[src/rtl/digit_scan_ctrl.sv]
// digit_scan_ctrl: drives a single 7-segment digit with a repeating frame.
// Frame order: tens digit, blank gap, ones digit with decimal point, blank pause.
// The value shown comes from the bin2dec converter. This block feeds o_bin and
// o_tens/o_ones to the converter and gets the selected BCD digit back on i_dec.
module digit_scan_ctrl #(
    parameter int DIGIT_CYCLES = 1024,
    parameter int GAP_CYCLES   = 256,
    parameter int PAUSE_CYCLES = 2048,
    parameter int CNT_W        = 12,
    parameter bit BLANK_LZ     = 1'b1
) (
    input  logic       i_clk,
    input  logic       i_reset,
    input  logic [5:0] i_result,
    input  logic       i_result_valid,
    input  logic       i_hold,
    input  logic [3:0] i_dec,
    output logic [5:0] o_bin,
    output logic       o_tens,
    output logic       o_ones,
    output logic [6:0] o_seg,
    output logic       o_dp
);

    typedef enum logic [1:0] {S_TENS, S_GAP, S_ONES, S_PAUSE} state_t;

    state_t           state_q, state_d;
    logic [CNT_W-1:0] cnt_q, cnt_d, last_cnt;
    logic [5:0]       bin_q, bin_d, pend_q, pend_d;
    logic             pend_vld_q, pend_vld_d;
    logic [6:0]       seg_q, seg_d;
    logic             dp_q, dp_d;
    logic             frame_start, capture;

    // Segment encoding, gfedcba. Codes that are not BCD are shown blank.
    function automatic logic [6:0] enc(input logic [3:0] d);
        logic [6:0] s;
        case (d)
            4'd0:    s = 7'h3F;
            4'd1:    s = 7'h06;
            4'd2:    s = 7'h5B;
            4'd3:    s = 7'h4F;
            4'd4:    s = 7'h66;
            4'd5:    s = 7'h6D;
            4'd6:    s = 7'h7D;
            4'd7:    s = 7'h07;
            4'd8:    s = 7'h7F;
            4'd9:    s = 7'h6F;
            default: s = 7'h00;
        endcase
        return s;
    endfunction

    // Dwell length for each state, expressed as the final count value.
    always_comb begin
        last_cnt = CNT_W'(PAUSE_CYCLES - 1);
        case (state_q)
            S_TENS:  last_cnt = CNT_W'(DIGIT_CYCLES - 1);
            S_GAP:   last_cnt = CNT_W'(GAP_CYCLES - 1);
            S_ONES:  last_cnt = CNT_W'(DIGIT_CYCLES - 1);
            default: last_cnt = CNT_W'(PAUSE_CYCLES - 1);
        endcase
    end

    assign frame_start = (state_q == S_PAUSE) && (cnt_q == last_cnt);
    assign capture     = i_result_valid && !i_hold;

    // Next state and dwell count. The state advances on the final count.
    always_comb begin
        state_d = state_q;
        cnt_d   = cnt_q + 1'b1;
        if (cnt_q == last_cnt) begin
            cnt_d = '0;
            case (state_q)
                S_TENS:  state_d = S_GAP;
                S_GAP:   state_d = S_ONES;
                S_ONES:  state_d = S_PAUSE;
                default: state_d = S_TENS;
            endcase
        end
    end

    // Result capture and frame load. o_bin changes only at a frame start, so
    // both digits of a frame always come from the same value.
    always_comb begin
        pend_d     = pend_q;
        pend_vld_d = pend_vld_q;
        bin_d      = bin_q;
        if (frame_start) begin
            if (capture) begin
                bin_d      = i_result;
                pend_vld_d = 1'b0;
            end else if (pend_vld_q) begin
                bin_d      = pend_q;
                pend_vld_d = 1'b0;
            end
        end else if (capture) begin
            pend_d     = i_result;
            pend_vld_d = 1'b1;
        end
    end

    // Segment drive. The tens slot is blanked for a leading zero.
    always_comb begin
        seg_d = '0;
        dp_d  = (state_q == S_ONES);
        if ((state_q == S_ONES) ||
            ((state_q == S_TENS) && !(BLANK_LZ && (i_dec == 4'd0))))
            seg_d = enc(i_dec);
    end

    // State registers. Reset puts the sequencer at the start of a full pause.
    always_ff @(posedge i_clk) begin
        if (i_reset) begin
            state_q    <= S_PAUSE;
            cnt_q      <= '0;
            bin_q      <= '0;
            pend_q     <= '0;
            pend_vld_q <= 1'b0;
            seg_q      <= '0;
            dp_q       <= 1'b0;
        end else begin
            state_q    <= state_d;
            cnt_q      <= cnt_d;
            bin_q      <= bin_d;
            pend_q     <= pend_d;
            pend_vld_q <= pend_vld_d;
            seg_q      <= seg_d;
            dp_q       <= dp_d;
        end
    end

    assign o_bin  = bin_q;
    assign o_tens = (state_q == S_TENS);
    assign o_ones = (state_q == S_ONES);
    assign o_seg  = seg_q;
    assign o_dp   = dp_q;

endmodule

[config.mk]
export PLATFORM = asap7
export DESIGN_NAME = digit_scan_ctrl
export DESIGN_NICKNAME = d
export VERILOG_FILES = /design/src/rtl/digit_scan_ctrl.sv
export SDC_FILE = /design/constraint.sdc
export NUM_CORES = 1
export LEC_CHECK = 0
export BUFFER_PORTS_ARGS = -buffer_cell BUFx2_ASAP7_75t_R
export CAP_MARGIN = 20
export CORE_ASPECT_RATIO = 1.2
export CORE_MARGIN = 2.5
export CORE_UTILIZATION = 62
export CORNER = WC
export DETAILED_ROUTE_END_ITERATION = 12
export HOLD_SLACK_MARGIN = 15.0
export PLACE_DENSITY = 0.82
export SLEW_MARGIN = 25
export SYNTH_ARGS = -nofsm -noshare
export SYNTH_HDL_FRONTEND = slang
export SYNTH_SLANG_ARGS = --single-unit
[constraint.sdc]
# times in ps, capacitances in fF
create_clock -name i_clk -period 776 [get_ports i_clk]
set_input_delay 77.6 -clock i_clk [delete_from_list [all_inputs] [get_ports i_clk]]
set_output_delay 77.6 -clock i_clk [all_outputs]
set_load 0.5 [all_outputs]
==> results.yml, run 1 <==
sta:
  rsz0062_at_grt: "no"
  finalHoldViolCount: 0
  fin_skew_ps: 6.64
  period_share_pct: 57.5
  worst_pin_slew_ps: 197
  setup-violations-final: 0
  tns_ps: 0
  period_needed_ps: 446
  drv_slew: 0
  slew_headroom_pct: 38.4
  fmax_ghz: 2.24
clock_network:
  clock_latency_ps: 76
  cts_tree: "done"
  clock_sinks: 35
  htreeDepth: 2
  cts_buffer_depth: 2
  postCtsSetupBuffers: 0
  root_buffer: "BUFx2"
  clk_pin_slew_ps: 48
  cts_resized: 0
  cts_buffers: 5
  holdBufCountCts: 0
floorplan:
  row_count: 26
  die_area_um2: 137
  chipHeight_um: 12.3
  die_x_um: 11.1
  core_area_um2: 42.5
  start_util_pct: 65.1
  io_pins: 30
logic_synthesis:
  ys_async_sr_fraction_pct: 0
  avgSynthCellArea_um2: 0.133
  syn_area_um2: 27.6
  synth_nets: 221
  syn_inst: 207
  ys.flop_type: "DFFHQNx1"
  ys_ff_latch: 35
  synth-seq-area-share_pct: 36.9
  yosysUniqueCellTypes: 28
  ys_warn_count: 1
drt:
  drc: 0
  wl_per_cell_um: 1.74
  drt_pass1_iterations: 2
  wirelength_um: 486
  via_per_inst: 6.72
  vias: 1881
  ant_nets: 0
  dr.first_iter.drc_count: 48
grt:
  overflow: 0
  grt_usage_pct: 4.42
  grt_max_degree: 24
  grt_pass1_vias: 1793
  grt_first_pass_wirelength_um: 800
worst_setup_path:
  crit_path_cell_trace: "OR2x2 -> OR4x1 -> OAI21x1 -> AOI211x1"
  cp_data_required_time_ps: 845
  end_kind: "flip-flop"
  crit_path_max_incr_delay_ps: 136
  path_buf_inv: 0
  cp_top_family: "simple AND/OR/NAND/NOR gates"
  slowest_stage: "DFFHQNx1"
  start_kind: "flip-flop"
  crit_path_max_fanout: 13
  cp.arrival_ps: 515
  critical_path_class: "reg2reg"
power:
  p_sw_mw: 0.0181
  powerDensity_nw_per_um2: 2340
  p_int_mw: 0.0528
  ir_worst_vdd_uv: 732
  sw_frac_of_total_pct: 25.4
  p_leak_nw: 371
  clkPwrFrac_pct: 27.6
  power_frac_comb_pct: 11.0
  power_frac_seq_pct: 61.4
layout:
  fillers: 227
  syn2layout_area_growth_pct: 10.2
  drive_above_1_share_pct: 40.4
  antenna_cells: 0
  nNetsFinal: 242
  stdcell_area_um2: 30.4
  layout_common_cells: "BUFx2 (35), DFFHQNx1 (35), INVx1 (29)"
placement:
  place_area_um2: 29.9
  dp_hpwl_um: 392
  gp_congestion: 0.538
  numPortBuffers: 29
run:
  maxCapViolations: 0
min_path:
  min_path_type: "in2reg"
outcome:
  status: "complete, no violations"
==> worst register-to-register path: stages, from the launching register on <==
cell and delay, ps:
DFFHQNx1 136, OR2x2 56, OR4x1 121, OAI21x1 78, AOI211x1 49
==> logic make-up (layout without fill, tap and decap cells) <==
group           Yosys count  after routing  synth area share [%]
xor+xnor                  7              7                  4.06
compound gates           55             55                  27.3
fa+ha+maj                 1              1                 0.475
simple gates             64             64                  21.6
buf+inv                  45             66                  9.60
flops                    35             35                  36.9
==> power groups by stage <==
stage                     combinational (mW)  clock, mW  sequential [mW]
after global placement               0.00764          0           0.0455
after detailed placement             0.00782          0           0.0455
after floorplan                      0.00672          0           0.0454
after CTS                            0.00784     0.0202           0.0437
after global routing                 0.00828     0.0215           0.0438
final                                0.00787     0.0197           0.0437
==> synthesized netlist by cell type (4+ instances only) <==
master,count,area share [%]
DFFHQNx1,35,37
INVx1,30,4.7
OA21x2,14,5.2
OR3x1,14,4.4
OAI21x1,12,5.1
AND3x1,10,3.2
BUFx2,10,2.6
OA211x2,9,3.8
AND2x2,8,2.5
AND5x1,7,3.0
AOI211x1,7,4.4
NAND2x1,6,1.9
OA31x2,6,4.7
NOR2x1,5,1.6
OR2x2,5,1.6
OR4x1,4,1.5
XOR2x2,4,2.3
==> area by class of cell <==
type	instances	area (um^2)	share of cell area, %
multi-input cells	127	14.8	48.5
flip-flops and latches	35	10.2	33.5
repair buffers	29	2.11	6.94
well taps	52	1.52	4.98
inverters	30	1.33	4.36
clock buffers	6	0.437	1.44
clock inverters	1	0.0729	0.239
==> sequential cells by signal, summed over array words and instances, names as in the netlist <==
name        count
o_seg           7
state_q         2
cnt_q          12
o_bin           6
pend_vld_q      1
pend_q          6
o_dp            1
==> per-stage QoR <==
| stage | total power, mW | hold WS, ps | std cells | utilization, % | setup WS [ps] |
|---|---|---|---|---|---|
| 3_3_place_gp | 0.0531 | 90.4 | 273 | 70.5 | 349 |
| 6_report | 0.0713 | 34.3 | 280 | 71.7 | 330 |
| 2_1_floorplan | 0.0521 | 87.0 | 207 | - | 370 |
| 3_5_place_dp | 0.0533 | 91.2 | 273 | 70.5 | 337 |
| 5_1_grt | 0.0736 | 28.5 | 280 | 71.7 | 315 |
| 4_1_cts | 0.0717 | 28.9 | 280 | 71.7 | 332 |
==> layer usage <==
layer / routed length [um] / global-route usage [%]
M2: 179 / 8.77
M3: 234 / 9.00
M4: 36 / 1.32
M5: 35 / 2.38
M6: 0 / 0
M7: 0 / 0
==> final timing paths <==
check | slack, ps | end | cells past startpoint | startpoint
setup / recovery | 330 | pend_q[3] | 4 | state_q[0]
hold / removal | 34 | pend_q[4] | 2 | i_reset
setup reg to reg | 330 | pend_q[3] | 4 | state_q[0]
hold reg to reg | 91 | pend_q[0] | 1 | pend_q[0]
Note: power is estimated with default switching activity, not from simulation.
==> run 2, diff against run 1 <==
--- a/config.mk
+++ b/config.mk
@@ -9,11 +9,11 @@
 export CAP_MARGIN = 20
 export CORE_ASPECT_RATIO = 1.2
 export CORE_MARGIN = 2.5
-export CORE_UTILIZATION = 62
+export CORE_UTILIZATION = 57
 export CORNER = WC
 export DETAILED_ROUTE_END_ITERATION = 12
 export HOLD_SLACK_MARGIN = 15.0
-export PLACE_DENSITY = 0.82
+export PLACE_DENSITY = 0.77
 export SLEW_MARGIN = 25
 export SYNTH_ARGS = -nofsm -noshare
 export SYNTH_HDL_FRONTEND = slang
==> constraint.sdc (replaced) <==
# times in ps, capacitances in fF
create_clock -name i_clk -period 440 [get_ports i_clk]
set_input_delay 44 -clock i_clk [delete_from_list [all_inputs] [get_ports i_clk]]
set_output_delay 44 -clock i_clk [all_outputs]
set_load 0.5 [all_outputs]
==> run 2 against run 1 <==
Effect of this change: flip-flop and latch count is the same; combinational power rose by 91%; global-route usage down 0.089 points; critical path depth is the same; via count is 1.6% lower; first-iteration DRC count down 46%; die area increased by 5.0%; final area rose by 3.6%; register-to-register slack got worse by 310 ps; setup slack lost 310 ps; critical path type unchanged; critical endpoint is now pend_q[4]; largest power group unchanged.
==> results.yml, run 2 (synthesis gave the netlist of run 1 again) <==
layout:
  syn2layout_area_growth_pct: 14.1
  layout_commonest_cell: "BUFx2"
  antenna_cells: 0
  largest_reg_flops: 12
  top_register: "cnt_q"
  nNetsFinal: 254
  drive_above_1_share_pct: 42.9
  layout_common_cells: "BUFx2 (46), DFFHQNx1 (35), INVx1 (30)"
worst_setup_path:
  cp.arrival_ps: 493
  crit_path_max_fanout: 13
  critical_path_class: "reg2reg"
  end_kind: "flip-flop"
  cp_data_required_time_ps: 509
  reg2reg_depth: 4
  ff2ff_setup_slack_ps: 16
  crit_path_end: "pend_q[4]"
  r2r-start: "state_q[1]"
  start_kind: "flip-flop"
  critPathLaunch: "state_q[1]"
  r2r_end: "pend_q[4]"
sta:
  fmax_ghz: 2.36
  period_share_pct: 96.4
  slew_headroom_pct: 43.1
  setup-violations-final: 0
  rsz0062_at_grt: "no"
  finalHoldViolCount: 0
  hold_slack_ps: 21.5
  fin_skew_ps: 8.48
  tns_ps: 0
  drv_slew: 0
  period_needed_ps: 424
  worst_pin_slew_ps: 182
min_path:
  min_path_type: "in2reg"
  hold_path_depth: 3
drt:
  wirelength_um: 507
  via_per_inst: 6.29
  wl_m3_um: 254
  drc: 0
  highest_layer: "M5"
  drt_pass1_iterations: 2
  route.m4.wl_um: 37
  ant_nets: 0
  wl_per_cell_um: 1.72
  vias: 1850
  dr.first_iter.drc_count: 26
  wl_m2_um: 187
outcome:
  status: "complete, no violations"
floorplan:
  die_area_um2: 143
  core_area_um2: 45.7
  start_util_pct: 60.5
  row_count: 27
  chipHeight_um: 12.6
  die_x_um: 11.4
  io_pins: 30
grt:
  grt_max_degree: 23
  grt_usage_pct: 4.33
  grt_first_pass_wirelength_um: 824
  grt_pass1_vias: 1849
  overflow: 0
clock_network:
  clock_latency_ps: 77
  cts_tree: "done"
  htreeDepth: 2
  clock_sinks: 35
  cts_buffer_depth: 2
  root_buffer: "BUFx2"
  clk_pin_slew_ps: 49
  cts_buffers: 5
power:
  ir_worst_vdd_uv: 1400
  p_leak_nw: 390
  p_total_mw: 0.134
  powerDensity_nw_per_um2: 4260
placement:
  gp_congestion: 0.519
  numPortBuffers: 29
  dp_hpwl_um: 404
run:
  maxCapViolations: 0
-- run 2: cell count changes in the layout (fill, tap and decap cells not counted), sizes merged --
cell and change:
INV -1, BUF +13
-- run 2: repair_timing --
action | 4_1_cts | 5_1_grt
hold endpoints to repair | 9 | 0
endpoints found under the setup margin | 0 | 0
setup buffers | 0 | 0
hold buffers | 2 | 0
gates resized for setup | 0 | 0
-- run 2: worst min-delay path by stage --
| stage | from | end | slack [ps] |
|---|---|---|---|
| 2_1_floorplan | i_dec[3] | o_seg[3] | 61 |
| 3_5_place_dp | i_reset | pend_q[0] | 88 |
| 3_3_place_gp | i_reset | pend_q[4] | 87 |
| 6_report | i_reset | pend_q[3] | 22 |
| 5_1_grt | i_reset | pend_q[1] | 18 |
| 4_1_cts | i_reset | pend_q[2] | 19 |
-- run 2: report_power, final --
group          switching, mW  internal, mW  total [mW]
clock                 0.0230        0.0197      0.0428
combinational        0.00790       0.00679      0.0150
sequential           0.00120        0.0754      0.0767
-- run 2: layer usage --
layer	vias up	track usage (%)
M6	0	0
M4	23	1.72
M1	786	-
M7	-	0
M3	73	9.08
M2	968	8.39
M5	0	1.75
-- run 2: layout make-up --
type / count / area [um^2]
multi-input cells: 127 / 14.8
flip-flops and latches: 35 / 10.2
repair buffers: 41 / 2.99
well taps: 54 / 1.57
inverters: 30 / 1.31
clock buffers: 7 / 0.685
fillers: 248 / 14.1
-- run 2: metrics by stage --
| stage | instances | instance area, um^2 | utilization [%] | setup slack, ps |
|---|---|---|---|---|
| final | 294 | 31.5 | 69.1 | 16.0 |
| after global routing | 294 | 31.5 | 69.1 | 1.19 |
| after CTS | 294 | 31.5 | 69.1 | 19.4 |
| after detailed placement | 285 | 30.7 | 67.2 | 29.9 |
| after global placement | 285 | 30.7 | 67.2 | 46.1 |
| after floorplan | 207 | 27.6 | - | 34.2 |
-- run 2: worst max-delay path: stages (launching register included) --
cell and delay, ps:
DFFHQNx1 114, OR2x2 52, OR4x1 121, OAI21x1 78, AOI211x1 49
==> run 3, diff against run 2 <==
==> constraint.sdc (replaced) <==
# times in ps, capacitances in fF
create_clock -name i_clk -period 440 [get_ports i_clk]
set_input_delay 22 -clock i_clk [delete_from_list [all_inputs] [get_ports i_clk]]
set_output_delay 22 -clock i_clk [all_outputs]
set_load 0.5 [all_outputs]
==> run 3 against run 2 <==
Effect of this change: hold slack worse by 0.093 ps; critical path depth unchanged; via count up 3.5%; largest cell class unchanged; sequential share of layout area down 0.70 points; setup slack better by 9.1 ps; register-to-register slack better by 9 ps; final area up 2.2%; flip-flop and latch count unchanged; routed wire length down 0.99%; non-clock buffer count up 10.
==> results.yml, run 3 (synthesis gave the netlist of run 1 again) <==
floorplan:
  io_pins: 30
  start_util_pct: 60.5
  chipHeight_um: 12.6
  core_area_um2: 45.7
  die_x_um: 11.4
  row_count: 27
  die_area_um2: 143
grt:
  grt_max_degree: 23
  grt_usage_pct: 4.29
  grt_first_pass_wirelength_um: 816
  grt_pass1_vias: 1865
  overflow: 0
drt:
  ant_nets: 0
  wirelength_um: 502
  route.m4.wl_um: 32
  wl_m3_um: 263
  wl_m2_um: 187
  drt_pass1_iterations: 3
  via_per_inst: 6.28
  wl_per_cell_um: 1.65
  drc: 0
  vias: 1914
  dr.first_iter.drc_count: 34
power:
  p_sw_mw: 0.0338
  sw_frac_of_total_pct: 25.5
  power_frac_comb_pct: 12.1
  ir_worst_vdd_uv: 1220
  p_int_mw: 0.0982
  power_frac_seq_pct: 57.9
  p_leak_nw: 398
  powerDensity_nw_per_um2: 4110
  clkPwrFrac_pct: 30.0
run:
  maxCapViolations: 0
layout:
  utilization_pct: 70.6
  drive_above_1_share_pct: 45.4
  layout_common_cells: "BUFx2 (57), DFFHQNx1 (35), INVx1 (30)"
  antenna_cells: 0
  top_register: "cnt_q"
  largest_reg_flops: 12
  nNetsFinal: 264
  layout.cells.non_filler: 305
  syn2layout_area_growth_pct: 16.7
  layout_commonest_cell: "BUFx2"
placement:
  place_inst: 285
  gp_congestion: 0.526
  dp_hpwl_um: 396
  numPortBuffers: 29
outcome:
  status: "complete, no violations"
worst_setup_path:
  cp.arrival_ps: 484
  start_kind: "flip-flop"
  cp_data_required_time_ps: 509
  end_kind: "flip-flop"
  crit_path_cell_trace: "OR2x2 -> OR4x1 -> OAI21x1 -> AOI211x1"
  crit_path_max_fanout: 13
  critical_path_class: "reg2reg"
  crit_path_max_incr_delay_ps: 119
  slowest_stage: "OR4x1"
clock_network:
  clk_pin_slew_ps: 54
  clock_latency_ps: 78
  htreeDepth: 2
  root_buffer: "BUFx2"
  cts_tree: "done"
  holdBufCountCts: 12
  postCtsSetupBuffers: 0
  cts_resized: 0
  cts_buffer_depth: 2
  cts_buffers: 5
  clock_sinks: 35
sta:
  drv_slew: 0
  rsz0062_at_grt: "no"
  period_share_pct: 94.3
  tns_ps: 0
  finalHoldViolCount: 0
  fin_skew_ps: 8.91
  period_needed_ps: 415
  slew_headroom_pct: 45.1
  fmax_ghz: 2.41
  setup-violations-final: 0
  hold_slack_ps: 21.4
  worst_pin_slew_ps: 176
min_path:
  min_path_type: "in2reg"
## run 3: changes by cell type in the layout (fill, tap and decap cells not counted), sizes merged
cell	before	now
BUF	48	58
INV	30	31
## run 3: layout make-up
class	instances	area, um^2
clock buffer	7	0.554
clock inverter	1	0.102
fill	243	13.4
inverter	30	1.31
multi-input combinational	127	14.8
sequential	35	10.2
tap	54	1.57
timing repair buffer	51	3.72
## run 3: worst paths after layout
| path | from | end | slack, ps | cells after the start |
|---|---|---|---|---|
| worst min register to register | pend_q[0] | pend_q[0] | 91 | 1 |
| worst max-delay path | state_q[1] | pend_q[5] | 25 | 4 |
| worst min-delay path | i_reset | pend_q[1] | 21 | 4 |
| worst max register to register | state_q[1] | pend_q[5] | 25 | 4 |
## run 3: worst max-delay path, delay by kind of cell (launching register included)
kind / cells / cell delay, ps
AOI/OAI and AO/OA: 2 / 122
DFF: 1 / 113
and+or+nand+nor: 2 / 170
## run 3: power by group through the flow
stage	Clock, mW	Sequential, mW	Combinational (mW)
2_1_floorplan	0	0.0800	0.0117
3_3_place_gp	0	0.0798	0.0142
3_5_place_dp	0	0.0799	0.0145
4_1_cts	0.0405	0.0767	0.0160
5_1_grt	0.0428	0.0768	0.0168
6_report	0.0397	0.0767	0.0160
## run 3: metrics by stage
step	worst slack, ps	cell area [um^2]	power (mW)
finish	25.1	32.2	0.132
floorplan	34.2	27.6	0.0917
detailed placement	31.1	30.7	0.0944
CTS	24.7	32.2	0.133
global placement	45.8	30.7	0.0940
global route	8.83	32.2	0.136
## run 3: routing by layer
| metal | global-route usage [%] | share of wire, % |
|---|---|---|
| M7 | 0 | 0 |
| M6 | 0 | 0 |
| M5 | 1.36 | 3.6 |
| M4 | 1.69 | 6.4 |
| M3 | 9.41 | 52 |
| M2 | 8.15 | 37 |
